--- src/rtl/encode_ctl.sv ---
// encode_ctl: LZS token sequencer that turns literal/match/end tokens into codeword beats for the bit packer.
// Ports: tok_* token handshake in; done_i packer done in; cnt_output_enable/cnt_output/cnt_len beats out;
// cnt_finish stream-finished flag; err_o sticky protocol error. clk rising edge, rst_n async active-low.
module encode_ctl #(
  parameter int LEN_W = 11
) (
  input  logic             clk,
  input  logic             rst_n,
  input  logic             tok_valid,
  output logic             tok_ready,
  input  logic [1:0]       tok_type,
  input  logic [7:0]       tok_lit,
  input  logic [10:0]      tok_off,
  input  logic [LEN_W-1:0] tok_len,
  input  logic             done_i,
  output logic             cnt_output_enable,
  output logic [12:0]      cnt_output,
  output logic [3:0]       cnt_len,
  output logic             cnt_finish,
  output logic             err_o
);
  typedef enum logic [2:0] {IDLE, LEN, EXT, PAD, FIN} state_t;
  state_t state_q, state_d;
  logic [LEN_W-1:0] rem_q, rem_d, ext;
  logic [3:0] pos_q, pos_d, len_q, len_d, nib;
  logic [12:0] out_q, out_d;
  logic en_q, en_d, fin_q, fin_d, err_q, err_d, bad;
  always_comb begin
    // In LEN the stored value is the full length; the nibble codes len-8. In EXT it is already the remainder.
    ext = (state_q == LEN) ? rem_q - LEN_W'(8) : rem_q;
    nib = (ext > LEN_W'(15)) ? 4'hF : ext[3:0];
    bad = (tok_type == 2'b11) || (tok_type == 2'b01 && (tok_off == 11'd0 || tok_len < LEN_W'(2)));
    state_d = state_q;
    rem_d = rem_q;
    en_d = 1'b0;
    out_d = 13'd0;
    len_d = 4'd0;
    fin_d = fin_q;
    err_d = err_q;
    case (state_q)
      IDLE: if (tok_valid) begin
        if (bad) err_d = 1'b1;
        else if (tok_type == 2'b00) begin
          en_d = 1'b1;
          out_d = {5'd0, tok_lit};
          len_d = 4'd9;
        end else if (tok_type == 2'b01) begin
          en_d = 1'b1;
          out_d = (tok_off < 11'd128) ? {4'd0, 2'b11, tok_off[6:0]} : {2'b10, tok_off};
          len_d = (tok_off < 11'd128) ? 4'd9 : 4'd13;
          rem_d = tok_len;
          state_d = LEN;
        end else begin
          en_d = 1'b1;
          out_d = 13'h180;
          len_d = 4'd9;
          state_d = PAD;
        end
      end
      LEN: begin
        en_d = 1'b1;
        state_d = IDLE;
        if (rem_q < LEN_W'(5)) begin
          // 2,3,4 map to 00,01,10 via the low two bits minus 2
          out_d = {11'd0, rem_q[1:0] - 2'd2};
          len_d = 4'd2;
        end else if (rem_q < LEN_W'(8)) begin
          out_d = {9'd0, rem_q[3:0] + 4'd7};
          len_d = 4'd4;
        end else begin
          out_d = {5'd0, 4'hF, nib};
          len_d = 4'd8;
          if (nib == 4'hF) begin
            rem_d = ext - LEN_W'(15);
            state_d = EXT;
          end
        end
      end
      EXT: begin
        en_d = 1'b1;
        out_d = {9'd0, nib};
        len_d = 4'd4;
        rem_d = ext - LEN_W'(15);
        state_d = (nib == 4'hF) ? EXT : IDLE;
      end
      PAD: begin
        state_d = FIN;
        if (pos_q != 4'd0) begin
          en_d = 1'b1;
          len_d = 4'd0 - pos_q;
        end else fin_d = 1'b1;
      end
      FIN: begin
        fin_d = !(fin_q && done_i);
        state_d = (fin_q && done_i) ? IDLE : FIN;
      end
      default: state_d = IDLE;
    endcase
    pos_d = (state_q == FIN && state_d == IDLE) ? 4'd0 : pos_q + len_d;
  end
  always_ff @(posedge clk or negedge rst_n) begin
    if (!rst_n) begin
      state_q <= IDLE;
      rem_q <= '0;
      pos_q <= 4'd0;
      en_q <= 1'b0;
      out_q <= 13'd0;
      len_q <= 4'd0;
      fin_q <= 1'b0;
      err_q <= 1'b0;
    end else begin
      state_q <= state_d;
      rem_q <= rem_d;
      pos_q <= pos_d;
      en_q <= en_d;
      out_q <= out_d;
      len_q <= len_d;
      fin_q <= fin_d;
      err_q <= err_d;
    end
  end
  assign tok_ready = (state_q == IDLE);
  assign cnt_output_enable = en_q;
  assign cnt_output = out_q;
  assign cnt_len = len_q;
  assign cnt_finish = fin_q;
  assign err_o = err_q;
endmodule

--- config.mk ---
export PLATFORM = asap7
export DESIGN_NAME = encode_ctl
export DESIGN_NICKNAME = d
export VERILOG_FILES = /design/src/rtl/encode_ctl.sv
export SDC_FILE = /design/constraint.sdc
export NUM_CORES = 1
export LEC_CHECK = 0
export ABC_AREA = 1
export BUFFER_PORTS_ARGS = -buffer_cell BUFx2_ASAP7_75t_R
export CAP_MARGIN = 20
export CORE_MARGIN = 1
export CORE_UTILIZATION = 58
export CORNER = TC
export CTS_CLUSTER_DIAMETER = 20
export DETAILED_ROUTE_END_ITERATION = 8
export PLACE_DENSITY = 0.79
export SLEW_MARGIN = 20
export SYNTH_ARGS = -nofsm -noshare
export SYNTH_HDL_FRONTEND = slang
export SYNTH_SLANG_ARGS = --single-unit
--- constraint.sdc ---
# times in ps, capacitances in fF
create_clock -name clk -period 600 [get_ports clk]
set_input_delay 30 -clock clk [delete_from_list [all_inputs] [get_ports clk]]
set_output_delay 30 -clock clk [all_outputs]
set_load 3 [all_outputs]
Word-level counts from Yosys, hierarchy flattened
Cells that the tools add are included.

Output and inout bits: 21. Input bits: 36. Register bits after elaboration: 38.

Reductions and logical operators: 17. Equal/unequal tests: 15. Add/subtract/negate cells: 6. Mux-type cells: 43. Order comparisons: 5.

Operator list (number): $mux 11 (8); $mux 13 (5); $pmux 13 s3 (1); $pmux 11 s3 (1); $mux 4 (7); $sub 11x4->11 const B (2); $mux 3 (7); $mux 8 (2); $pmux 4 s4 (1); $pmux 3 s5 (1); $ne 2x2->1 const B (6); $gt 11x4->1 const B (1); $logic_not 11->1 (1); $lt 11x2->1 const B (1); $lt 11x3->1 const B (1); $lt 11x4->1 const B (1); $lt 11x8->1 const B (1); $mux 2 (4); $reduce_and 8->1 (1); $eq 3x2->1 const B (2); $logic_not 3->1 (2); $add 4x3->4 const B (1); $add 4x4->4 (1); $eq 4x4->1 const B (1); other kinds (20) (27).

Logic depth before layout (Yosys ltp)
Gate-level depths: netlist (run 1).

Word-level depth: 12. Depth in mapped cells: 14. Gate-level depth less buffers: 14.

Worst setup path before layout (run 1)
No wires, ideal clock.

Path kind: reg2reg. Start point: register rem_q[5]. End point: register pos_q[3]. Stages on the path, launching flop included: 15. Path buffers: 0. Clock period less this slack: 436.3 ps. Setup slack: 163.7 ps. Data arrival time: 417.5 ps. Setup time: 18.8 ps. Data required time: 581.2 ps. Cells stage by stage: DFFASRHQNx1 NAND2x1 NOR2x1 NAND2x2 NOR2x2 NAND2x1 INVx1 AO21x1 INVx1 FAx1 INVx1 FAx1 XOR2x2 AND2x2 OA21x2.

RTL lines: start, declared (line 24) `logic [LEN_W-1:0] rem_q, rem_d, ext;`; start signal, assigned (line 113) `rem_q <= rem_d;`; $lt 11x3->1 (line 63) `if (rem_q < LEN_W'(5)) begin`; $mux 4 (line 63); $pmux 4 s4 (line 40) `case (state_q)`; via len_d[1] (line 25) `logic [3:0] pos_q, pos_d, len_q, len_d, nib;`; $add 4x4->4 (line 99) `pos_d = (state_q == FIN && state_d == IDLE) ? 4'd0 : pos_q + len_d;`; $mux 4 (line 99); via pos_d[3] (line 25); end signal, assigned (line 114) `pos_q <= pos_d;`; end, declared (line 25).

The timed path passes the listed nets, and every way through them passes these cells. A chain may end at the register's enable or synchronous reset.

Worst setup path after layout (run 1)
Start point: register state_q[0]. End point: register rem_q[7].

Cells in the longest elaborated chain, start to end: 7.

RTL lines: start, declared (line 23) `state_t state_q, state_d;`; start signal, assigned (line 112) `state_q <= state_d;`; $eq 3x1->1 (line 30, 40); $mux 11 (line 30) `ext = (state_q == LEN) ? rem_q - LEN_W'(8) : rem_q;`; $gt 11x4->1 or $sub 11x4->11 (tied branches) (line 31, 74, 83); $mux 4 or $mux 11 (tied branches) (line 31, 73); $eq 4x4->1 or $mux 11 (tied branches) (line 73, 67); $ne 2x1->1 (no source line) or $mux 11 (tied branches); $reduce_and 8->1 (no source line) or $pmux 11 s3 (tied branches).

Several ways; a longest one is shown, not always the timed one. The select of a mux whose other input is x is not followed.

==> summary.md, run 1 <==
| Metric | Value |
|---|---|
| Vias in the first global route | 3,074 |
| Mean routed wirelength per cell | 1.70 um |
| Starting Density | 60.9% |
| Clock tree from TritonCTS | done |
| Post-CTS setup buffer count | 0 |
| Core Area | 72.3 sq um |
| Status | finished clean |
| Distinct cell type count of the synthesized netlist | 35 |
| Max transition margin | 34.1% |
| Number of antenna-violating nets in the routed design | 0 |
| Kind of launch point of the worst setup path | flip-flop |
| Antenna cells | 0 |
| Die Y | 10.7 um |
| Startpoint-to-endpoint class of the critical path | flip-flop to flip-flop |
| Ys Warns | 1 |
| Reg-to-reg slack, setup | 114 ps |
| Capturing point of the worst reg2reg path | rem_q[7] |
| Final max-slew violation count | 0 |
| Hold violation count in the final report | 0 |
| Destination of the critical timing path | rem_q[7] |
| Count of nets after finishing | 472 |
| Clock transition time at the flip-flop clock pins of the worst setup and hold paths | 34 ps |
| Cell area after synthesis | 44.0 sq um |
| Port buffer count | 55 |
| Number of synthesized register bits | 37 |
| Fraction of layout instances using a drive strength above 1 | 30.4% |
| Number of fill cells in the layout | 404 |
| Total of endpoints with negative setup slack in the final report | 0 |
| HPWL after DPL | 695 um |
| Syn-to-layout area delta | 16.6% |
| Clock tree sinks | 37 |
| Depth of the CTS H-tree | 2 |
| Cells on worst reg2reg path | 10 |
| Via count | 3,117 |
| Data arrival time of the worst path | 524 ps |
| Setup TNS Final | 0 ps |
| Routed Wire Length | 845 um |
| Rows | 31 |
| Router iterations before antenna repair | 3 |
| Max capacitance violation total | 0 |
| Ratio of routed vias to standard cells | 6.28 |
| Worst-case hold slack | 1.43 ps |
| Share of the clock period used by the worst path after layout | 80.9% |
| Clock buffer count from CTS | 5 |
| Post-cts resize count | 0 |
| Clock Skews | 5.84 ps |
| RSZ-0062 raised after global routing | no |
| Starting DRT DRC Count | 31 |
| Area enclosed by the die boundary | 115 sq um |
| Maximum vdd drop | 2.62 mV |
| I/O Pins | 57 |
| Avg Synthesized Cell Area | 0.130 sq um |
| Buffer type at the clock tree root | BUFx2_ASAP7_75t_R |
| Pin count of the biggest net entering global routing | 38 |
| Worst setup slack after placement | 115 ps |
| Overflow left after global routing | 0 |
| Beginning of the worst register-to-register path | state_q[0] |
| Category of the worst setup path capture point | flip-flop |
| Leak Pwr | 33.3 nW |
| Required time worst endpoint | 638 ps |
| Worst Max-Slew Pin Slew | 211 ps |
| Critical Path Start | state_q[0] |
| Clock latency of the later-clocked register in the worst-skew pair | 54 ps |
| Die boundary width | 10.7 um |
| Fraction of the yosys area taken by sequential cells | 31.9% |
| Global routing usage summed across all routing layers | 9.61% |
| Global placer's final weighted congestion | 0.584 |
| Maximum frequency from static timing analysis | 2.06 GHz |
| Smallest setup slack after layout | 114 ps |
| Min cycle time layout | 486 ps |
| Wire length of the first global-routing pass | 1390 um |
| Post-route DRC | 0 |
| Power per cell area | 10,700 nW/um^2 |
| Post-layout util | 70.9% |
| Cells after Synth | 339 |
| Longest Clk Path Bufs | 2 |
| Tightest Hold Check Type | input port to async pin |
| Maximum fanout encountered on the critical timing path | 14 |
==> what timing repair did <==
| action | in CTS | in global routing |
|---|---|---|
| hold buffers | 3 | 2 |
| hold endpoints to repair | 3 | 2 |
| endpoints found under the setup margin | 0 | 0 |
==> cells in the mapped netlist <==
cell type                instances  area share [%]
INVx1_ASAP7_75t_R               62             6.2
OAI21x1_ASAP7_75t_R             20             5.3
FAx1_ASAP7_75t_R                 2            0.93
TIEHIx1_ASAP7_75t_R              1           0.099
AO21x1_ASAP7_75t_R              18             3.6
AO22x1_ASAP7_75t_R               7             2.1
OA21x2_ASAP7_75t_R               9             2.1
NOR2x2_ASAP7_75t_R               6             2.0
DFFASRHQNx1_ASAP7_75t_R         37              32
OA211x2_ASAP7_75t_R              2            0.53
XOR2x2_ASAP7_75t_R              10             3.6
BUFx2_ASAP7_75t_R                3            0.50
BUFx6f_ASAP7_75t_R               4             1.3
NOR3x1_ASAP7_75t_R               4             1.5
XNOR2x2_ASAP7_75t_R              2            0.73
NAND2x1_ASAP7_75t_R             25             5.0
OR4x1_ASAP7_75t_R                1            0.23
AND2x2_ASAP7_75t_R              11             2.2
AND3x1_ASAP7_75t_R              12             2.4
TIELOx1_ASAP7_75t_R              1           0.099
AOI211x1_ASAP7_75t_R             1            0.40
OAI22x1_ASAP7_75t_R              3            0.99
AOI21x1_ASAP7_75t_R             18             4.8
OR3x1_ASAP7_75t_R                4            0.79
AO32x1_ASAP7_75t_R               1            0.26
BUFx4f_ASAP7_75t_R               1            0.26
NAND3x1_ASAP7_75t_R             13             4.7
OA22x2_ASAP7_75t_R               1            0.33
OR2x2_ASAP7_75t_R                1            0.20
AOI22x1_ASAP7_75t_R              2            0.66
NOR2x1_ASAP7_75t_R              34             6.8
NAND2x2_ASAP7_75t_R             20             6.6
INVx8_ASAP7_75t_R                1            0.33
BUFx12f_ASAP7_75t_R              1            0.60
INVx2_ASAP7_75t_R                1            0.13
==> sequential cells by signal (all words and copies together) (netlist names) <==
signal / count
pos_q: 4
err_o: 1
cnt_len: 4
cnt_finish: 1
state_q: 3
rem_q: 11
cnt_output_enable: 1
cnt_output: 12
==> routing by layer <==
layer | up-vias | global-route usage (%) | wire length (um)
M1 | 1223 | - | -
M2 | 1654 | 21.0 | 292
M3 | 190 | 19.8 | 416
M4 | 50 | 2.56 | 87
M5 | 0 | 3.45 | 49
M6 | 0 | 0 | 0
M7 | - | 0 | 0
==> layout make-up <==
type                       instances  area [sq um]  share of cell area, %
clock buffer                       6         0.539                   1.05
clock inverter                     1        0.0875                  0.171
inverter                          64          2.92                   5.68
multi-input combinational        227          25.8                   50.3
sequential                        37          14.0                   27.3
tap                               62          1.81                   3.52
tie                               38          1.66                   3.24
timing repair buffer              61          4.46                   8.70
==> worst min path at each step <==
| stage | slack [ps] | depth (start not counted) | from | endpoint |
|---|---|---|---|---|
| 3_3_place_gp | 52 | 2 | tok_off[10] | cnt_output[10] |
| 4_1_cts | 0.3 | 3 | tok_type[0] | err_o |
| 5_1_grt | 4 | 3 | tok_off[10] | cnt_output[10] |
| 6_report | 1 | 1 | rst_n | rem_q[6] |
| 2_1_floorplan | 9 | 0 | rst_n | cnt_finish |
| 3_5_place_dp | 52 | 2 | tok_off[10] | cnt_output[10] |
==> cells by family after synthesis <==
family	count (synthesis)	share of synthesized area (%)
xor gates and xnor gates	12	4.37
adders and majority gates	2	0.927
buffers and inverters	73	9.31
AOI/OAI and AO/OA	82	21.0
other	2	0.199
DFF	37	31.9
and+or+nand+nor	131	32.3
==> where the power goes <==
group / switching (W) / internal (W)
clock network: 0.0000242 / 0.0000149
logic: 0.000218 / 0.000150
registers: 0.0000330 / 0.000110
==> cell usage in the layout, fill, tap and decap left out, types with 2 or more instances in the layout <==
cell type | netlist | final
AOI21x1_ASAP7_75t_R | 18 | 18
AO21x1_ASAP7_75t_R | 18 | 18
AOI22x1_ASAP7_75t_R | 2 | 2
XNOR2x2_ASAP7_75t_R | 2 | 2
BUFx2_ASAP7_75t_R | 3 | 65
XOR2x2_ASAP7_75t_R | 10 | 10
AND3x1_ASAP7_75t_R | 12 | 12
NAND2x1_ASAP7_75t_R | 25 | 25
TIEHIx1_ASAP7_75t_R | 1 | 37
OR3x1_ASAP7_75t_R | 4 | 4
NAND3x1_ASAP7_75t_R | 13 | 13
DFFASRHQNx1_ASAP7_75t_R | 37 | 37
INVx1_ASAP7_75t_R | 62 | 62
FAx1_ASAP7_75t_R | 2 | 2
NOR3x1_ASAP7_75t_R | 4 | 4
AND2x2_ASAP7_75t_R | 11 | 11
AO22x1_ASAP7_75t_R | 7 | 7
OA21x2_ASAP7_75t_R | 9 | 9
NOR2x1_ASAP7_75t_R | 34 | 34
OAI21x1_ASAP7_75t_R | 20 | 20
OA211x2_ASAP7_75t_R | 2 | 2
OAI22x1_ASAP7_75t_R | 3 | 3
NOR2x2_ASAP7_75t_R | 6 | 6
NAND2x2_ASAP7_75t_R | 20 | 20
==> critical path, cell delays in order, from the launching register on <==
cell and delay, ps:
DFFASRHQNx1_ASAP7_75t_R 95, INVx2_ASAP7_75t_R 32, NAND3x1_ASAP7_75t_R 77, OAI21x1_ASAP7_75t_R 28, INVx1_ASAP7_75t_R 23, OAI21x1_ASAP7_75t_R 22
NOR2x2_ASAP7_75t_R 26, AOI21x1_ASAP7_75t_R 15, OAI21x1_ASAP7_75t_R 96, NOR2x1_ASAP7_75t_R 35, NOR2x1_ASAP7_75t_R 15
==> stage by stage <==
| stage | std cells | cell area (sq um) | power [W] |
|---|---|---|---|
| 4_1_cts | 494 | 51.2 | 0.000550 |
| 5_1_grt | 496 | 51.3 | 0.000571 |
| 2_1_floorplan | 375 | 45.6 | 0.000474 |
| 6_report | 496 | 51.3 | 0.000550 |
| 3_3_place_gp | 484 | 50.3 | 0.000508 |
| 3_5_place_dp | 484 | 50.3 | 0.000512 |
(Power assumes the default switching activity.)
==> inputs of run 2 (changes only) <==
==> constraint.sdc (replaced) <==
# times in ps, capacitances in fF
create_clock -name clk -period 480 [get_ports clk]
set_input_delay 24 -clock clk [delete_from_list [all_inputs] [get_ports clk]]
set_output_delay 24 -clock clk [all_outputs]
set_load 3 [all_outputs]
==> run 2 against run 1 <==
Largest power group unchanged; cell area grew 1.9%; global-route usage increased by 0.25 points; highest routed layer unchanged; worst hold slack about the same; die area unchanged; register-to-register slack worse by 77 ps.
==> summary.md, run 2 (synthesis gave the netlist of run 1 again) <==
| Metric | Value |
|---|---|
| Status | finished clean (unchanged) |
| Starting Density | 60.9% (unchanged) |
| Area enclosed by the die boundary | 115 sq um (unchanged) |
| Maximum frequency from static timing analysis | 2.26 GHz (was 2.06 GHz) |
| Fraction of layout instances using a drive strength above 1 | 32.1% (was 30.4%) |
| Maximum fanout encountered on the critical timing path | 5 (was 14) |
| Count of nets after finishing | 482 (was 472) |
| Maximum vdd drop | 3.59 mV (was 2.62 mV) |
| Combinational share of power | 68.2% (was 66.9%) |
| Pin count of the biggest net entering global routing | 38 (unchanged) |
| Startpoint-to-endpoint class of the critical path | flip-flop to flip-flop (unchanged) |
| Vias in the first global route | 3,143 (was 3,074) |
| Die Y | 10.7 um (unchanged) |
| Post-cts resize count | 0 (unchanged) |
| Number of antenna-violating nets in the routed design | 0 (unchanged) |
| Min cycle time layout | 443 ps (was 486 ps) |
| Category of the worst setup path capture point | flip-flop (unchanged) |
| Core Area | 72.3 sq um (unchanged) |
| Smallest setup slack after layout | 37.3 ps (was 114 ps) |
| Post-route DRC | 0 (unchanged) |
| Clock transition time at the flip-flop clock pins of the worst setup and hold paths | 37 ps (was 34 ps) |
| Part of the power in the clock network | 7.3% (was 7.1%) |
| Most common cell after layout, fill and taps aside | BUFx2_ASAP7_75t_R (unchanged) |
| Beginning of the worst register-to-register path | rem_q[6] (was state_q[0]) |
| Net load switching power | 0.000350 W (was 0.000275 W) |
| Reg-to-reg slack, setup | 37 ps (was 114 ps) |
| Antenna cells | 0 (unchanged) |
| Via count | 3,247 (was 3,117) |
| Max transition margin | 49.2% (was 34.1%) |
| Data arrival time of the worst path | 483 ps (was 524 ps) |
| Longest Clk Path Bufs | 2 (unchanged) |
| Syn-to-layout area delta | 18.7% (was 16.6%) |
| Startpoint of the worst hold path | tok_off[5] |
| Ratio of routed vias to standard cells | 6.40 (was 6.28) |
| Worst Max-Slew Pin Slew | 163 ps (was 211 ps) |
| Overflow left after global routing | 0 (unchanged) |
| Clock tree from TritonCTS | done (unchanged) |
| Clock Skews | 5.61 ps (was 5.84 ps) |
| Rows | 31 (unchanged) |
| Net switching fraction of the power | 49.9% (was 50.1%) |
| RSZ-0062 raised after global routing | no (unchanged) |
| Starting DRT DRC Count | 50 (was 31) |
| Critical Path Start | rem_q[6] (was state_q[0]) |
| Router iterations before antenna repair | 2 (was 3) |
| Leak Pwr | 34.7 nW (was 33.3 nW) |
| Routed Wire Length | 865 um (was 845 um) |
| HPWL after DPL | 717 um (was 695 um) |
| Setup TNS Final | 0 ps (unchanged) |
| Clock latency of the later-clocked register in the worst-skew pair | 55 ps (was 54 ps) |
| Clock tree sinks | 37 (unchanged) |
| Flip-flop count of the largest register after layout | 12 (unchanged) |
| Hold violation count in the final report | 0 (unchanged) |
| Required time worst endpoint | 520 ps (was 638 ps) |
| Power per cell area | 13,400 nW/um^2 (was 10,700 nW/um^2) |
| Tightest Hold Check Type | input port to flip-flop (was input port to async pin) |
| Max capacitance violation total | 0 (unchanged) |
| Final max-slew violation count | 0 (unchanged) |
| Port buffer count | 55 (unchanged) |
| Depth of the CTS H-tree | 2 (unchanged) |
| I/O Pins | 57 (unchanged) |
| Placed Cells | 491 (was 484) |
| Internal power component | 0.000352 W (was 0.000275 W) |
| Die boundary width | 10.7 um (unchanged) |
| Global placer's final weighted congestion | 0.575 (was 0.584) |
| Buffer type at the clock tree root | BUFx2_ASAP7_75t_R (unchanged) |
| Power share of the sequential group | 24.4% (was 26.0%) |
| Post-layout util | 72.3% (was 70.9%) |
| Worst setup slack after placement | 46.7 ps (was 115 ps) |
| Wire length of the first global-routing pass | 1420 um (was 1390 um) |
| Commonest cells after routing, fill and taps aside | BUFx2_ASAP7_75t_R, INVx1_ASAP7_75t_R, DFFASRHQNx1_ASAP7_75t_R, TIEHIx1_ASAP7_75t_R, NOR2x1_ASAP7_75t_R (unchanged) |
| Global routing usage summed across all routing layers | 9.86% (was 9.61%) |
| Total of endpoints with negative setup slack in the final report | 0 (unchanged) |
| Kind of launch point of the worst setup path | flip-flop (unchanged) |
| Mean routed wirelength per cell | 1.71 um (was 1.70 um) |
| Clock buffer count from CTS | 5 (unchanged) |
| Share of the clock period used by the worst path after layout | 92.2% (was 80.9%) |
| Non-filler instance count after layout | 507 (was 496) |
## run 2: repair_timing
item                                   4_1_cts  5_1_grt
setup buffers                                0        0
hold buffers                                 8        0
endpoints found under the hold margin       33        0
## run 2: cell type report
| type | count | area, sq um |
|---|---|---|
| well taps | 62 | 1.81 |
| fillers | 405 | 20.0 |
| tie cells | 38 | 1.66 |
| clock inverters | 2 | 0.160 |
| repair buffers | 71 | 5.35 |
| inverters | 64 | 2.92 |
| clock buffers | 6 | 0.539 |
| multi-input cells | 227 | 25.8 |
| flip-flops and latches | 37 | 14.0 |
## run 2: power groups by stage
stage	sequential [W]	clock (W)	combinational [W]
4_1_cts	0.000172	0.0000520	0.000478
3_5_place_dp	0.000175	0	0.000475
6_report	0.000172	0.0000515	0.000479
3_3_place_gp	0.000174	0	0.000470
5_1_grt	0.000175	0.0000542	0.000500
2_1_floorplan	0.000173	0	0.000419
## run 2: critical path, stage by stage, from the launching register on
cell and delay [ps]:
DFFASRHQNx1_ASAP7_75t_R 86, NAND2x2_ASAP7_75t_R 36, NOR2x1_ASAP7_75t_R 26, NAND2x2_ASAP7_75t_R 28, NOR2x2_ASAP7_75t_R 16, NAND2x1_ASAP7_75t_R 25, INVx1_ASAP7_75t_R 25, AO21x1_ASAP7_75t_R 30
INVx1_ASAP7_75t_R 16, FAx1_ASAP7_75t_R 21, INVx1_ASAP7_75t_R 18, FAx1_ASAP7_75t_R 20, XOR2x2_ASAP7_75t_R 39, AND2x2_ASAP7_75t_R 20, OA21x2_ASAP7_75t_R 20
## run 2: metrics by stage
stage               power [W]  hold slack [ps]  cell area [sq um]
floorplan            0.000592             2.84               45.6
global placement     0.000644             46.3               51.0
detailed placement   0.000650             46.8               51.0
CTS                  0.000701            0.367               52.3
global route         0.000728            0.288               52.3
finish               0.000702             1.48               52.3
## run 2: path summary, 6_finish.rpt
path                            endpoint  cells after the start
max                             pos_q[3]                     14
min                        cnt_output[5]                      3
max reg2reg                     pos_q[3]                     14
min reg2reg                        err_o                      1
max in group asynchronous     state_q[0]                      2
min in group asynchronous       rem_q[6]                      2
## run 2: metal layers
layer / wire length, um / track usage, % / part of all wire, % / up-vias
M4: 93 / 2.96 / 11 / 47
M1: - / - / - / 1244
M2: 285 / 21.2 / 33 / 1737
M5: 43 / 2.93 / 5.0 / 0
M7: 0 / 0 / 0 / -
M6: 0 / 0 / 0 / 0
M3: 442 / 20.8 / 51 / 219
==> inputs of run 3 (changes only) <==
--- a/config.mk
+++ b/config.mk
@@ -13,7 +13,7 @@
 export CORNER = TC
 export CTS_CLUSTER_DIAMETER = 20
 export DETAILED_ROUTE_END_ITERATION = 8
-export PLACE_DENSITY = 0.79
+export PLACE_DENSITY = 0.86
 export SLEW_MARGIN = 20
 export SYNTH_ARGS = -nofsm -noshare
 export SYNTH_HDL_FRONTEND = slang
==> run 3 against run 2 <==
Combinational power is essentially flat; clock power is 17% higher; power is 1.3% higher; utilization is 0.52 points higher; non-clock buffer count increased by 3; clock skew increased by 0.50 ps; first-iteration DRC count is 4.0% lower; cell area rose by 0.73%; via count down 0.43%; setup slack worse by 1.7 ps; register-to-register slack lost 2 ps; clock-buffer cell count rose by 1; critical endpoint unchanged; largest cell class unchanged.
==> summary.md, run 3 (synthesis gave the netlist of run 1 again) <==
| Metric | Value |
|---|---|
| Buffer type at the clock tree root | BUFx2_ASAP7_75t_R (unchanged) |
| Category of the worst setup path capture point | flip-flop (unchanged) |
| Number of buffer and inverter stages on the critical path | 3 (unchanged) |
| Worst path cell trace | NAND2x2 > NOR2x1 > NAND2x2 > NOR2x2 > NAND2x1 > INVx1 > AO21x1 > INVx1 > FAx1 > INVx1 > FAx1 > XOR2x2 > AND2x2 > OA21x2 (unchanged) |
| Commonest cells after routing, fill and taps aside | BUFx2_ASAP7_75t_R, INVx1_ASAP7_75t_R, DFFASRHQNx1_ASAP7_75t_R, TIEHIx1_ASAP7_75t_R, NOR2x1_ASAP7_75t_R (unchanged) |
| I/O Pins | 57 (unchanged) |
| Post-route DRC | 0 (unchanged) |
| Clock tree sinks | 37 (unchanged) |
| Min cycle time layout | 444 ps (was 443 ps) |
| Data arrival time of the worst path | 483 ps (about the same) |
| Max capacitance violation total | 0 (unchanged) |
| Clock transition time at the flip-flop clock pins of the worst setup and hold paths | 37 ps (about the same) |
| Routed length on M4 | 97 um (was 93 um) |
| RSZ-0062 raised after global routing | no (unchanged) |
| Port buffer count | 55 (unchanged) |
| Slowest stage delay, CP | 87 ps (was 86 ps) |
| Routed length on M2 | 297 um (was 285 um) |
| Leak Pwr | 35.2 nW (was 34.7 nW) |
| Clock latency of the later-clocked register in the worst-skew pair | 55 ps (about the same) |
| Maximum vdd drop | 3.91 mV (was 3.59 mV) |
| Flip-flop count of the largest register after layout | 12 (unchanged) |
| HPWL after DPL | 713 um (was 717 um) |
| Fraction of layout instances using a drive strength above 1 | 32.6% (was 32.1%) |
| Cell with the most instances on the worst path | INVx1_ASAP7_75t_R (unchanged) |
| Maximum frequency from static timing analysis | 2.25 GHz (was 2.26 GHz) |
| Area enclosed by the die boundary | 115 sq um (unchanged) |
| Setup TNS Final | 0 ps (unchanged) |
| Max stage delay cell, worst path | DFFASRHQNx1_ASAP7_75t_R (unchanged) |
| Final max-slew violation count | 0 (unchanged) |
| Worst-case hold slack | 2.19 ps (was 1.48 ps) |
| Starting DRT DRC Count | 48 (was 50) |
| Via count | 3,233 (was 3,247) |
| Depth of the CTS H-tree | 2 (unchanged) |
| Mean routed wirelength per cell | 1.69 um (was 1.71 um) |
| Count of nets after finishing | 485 (was 482) |
| Global placer's final weighted congestion | 0.584 (was 0.575) |
| Status | finished clean (unchanged) |
| Die boundary width | 10.7 um (unchanged) |
| Tightest Hold Check Type | input port to flip-flop (unchanged) |
| Wire length on M3 | 431 um (was 442 um) |
| Die Y | 10.7 um (unchanged) |
| Maximum fanout encountered on the critical timing path | 5 (unchanged) |
| Routed Wire Length | 861 um (was 865 um) |
| Top metal layer carrying routed signals | M5 (unchanged) |
| Share of the clock period used by the worst path after layout | 92.6% (was 92.2%) |
| Clock Skews | 6.11 ps (was 5.61 ps) |
| Max transition margin | 46.8% (was 49.2%) |
| Global routing usage summed across all routing layers | 9.56% (was 9.86%) |
| Power per cell area | 13,500 nW/um^2 (was 13,400 nW/um^2) |
| Rows | 31 (unchanged) |
| Overflow left after global routing | 0 (unchanged) |
| Worst Max-Slew Pin Slew | 170 ps (was 163 ps) |
| Cell type group with the largest total delay on the critical path | simple AND/OR/NAND/NOR gates (unchanged) |
| Core Area | 72.3 sq um (unchanged) |
| Pin count of the biggest net entering global routing | 38 (unchanged) |
| Startpoint-to-endpoint class of the critical path | flip-flop to flip-flop (unchanged) |
| Router iterations before antenna repair | 6 (was 2) |
| Most common cell after layout, fill and taps aside | BUFx2_ASAP7_75t_R (unchanged) |
| Number of antenna-violating nets in the routed design | 0 (unchanged) |
| Starting Density | 60.9% (unchanged) |
| Syn-to-layout area delta | 19.6% (was 18.7%) |
| Total of endpoints with negative setup slack in the final report | 0 (unchanged) |
| Wire length of the first global-routing pass | 1390 um (was 1420 um) |
| Kind of launch point of the worst setup path | flip-flop (unchanged) |
| Vias in the first global route | 3,045 (was 3,143) |
| Hold violation count in the final report | 0 (unchanged) |
| Antenna cells | 0 (unchanged) |
| Clock buffer count from CTS | 5 (unchanged) |
| Clock tree from TritonCTS | done (unchanged) |
| Ratio of routed vias to standard cells | 6.34 (was 6.40) |
| Required time worst endpoint | 519 ps (was 520 ps) |
| Longest Clk Path Bufs | 2 (unchanged) |
## run 3: path summary, 6_finish.rpt
path	from	endpoint	slack (ps)	cells after the start
min in group asynchronous	rst_n	rem_q[6]	6	2
max in group asynchronous	rst_n	cnt_output[9]	434	2
worst max-delay path	rem_q[6]	pos_q[3]	36	14
worst max register to register	rem_q[6]	pos_q[3]	36	14
worst min register to register	err_o	err_o	54	1
worst min-delay path	tok_off[5]	cnt_output[5]	2	3
## run 3: per-layer routing
layer | up-vias | GRT usage (%)
M1 | 1250 | -
M2 | 1730 | 21.5
M3 | 217 | 19.7
M4 | 36 | 2.49
M5 | 0 | 2.78
M6 | 0 | 0
M7 | - | 0
## run 3: worst min-delay path: stages
cell and delay [ps]:
BUFx2_ASAP7_75t_R 15, AO22x1_ASAP7_75t_R 18, AO21x1_ASAP7_75t_R 19
## run 3: stage by stage
step,cell area (sq um),worst slack (ps),utilization (%),instances,power (W)
finish,52.6,35.6,72.8,510,0.000711
global route,52.6,23.5,72.8,510,0.000736
CTS,52.5,35.9,72.6,508,0.000711
detailed placement,51.1,44.7,70.6,492,0.000651
global placement,51.1,54.3,70.6,492,0.000644
floorplan,45.6,43.7,-,375,0.000592
## run 3: layout make-up
type                    instances  area, sq um
multi-input cells             227         25.8
repair buffers                 74         5.58
inverters                      64         2.92
well taps                      62         1.81
clock inverters                 1        0.102
fillers                       379         19.7
tie cells                      38         1.66
clock buffers                   7        0.744
flip-flops and latches         37         14.0
## run 3: power breakdown
part	internal [W]	leakage [nW]	switching, W
Combinational	0.000197	28.0	0.000282
Sequential	0.000137	6.20	0.0000352
Clock	0.0000276	1.01	0.0000326
## run 3: what timing repair did
item                                   CTS  global route
endpoints found under the hold margin   43             2
setup buffers                            0             0
hold buffers                             8             2
resized for setup                        0             0
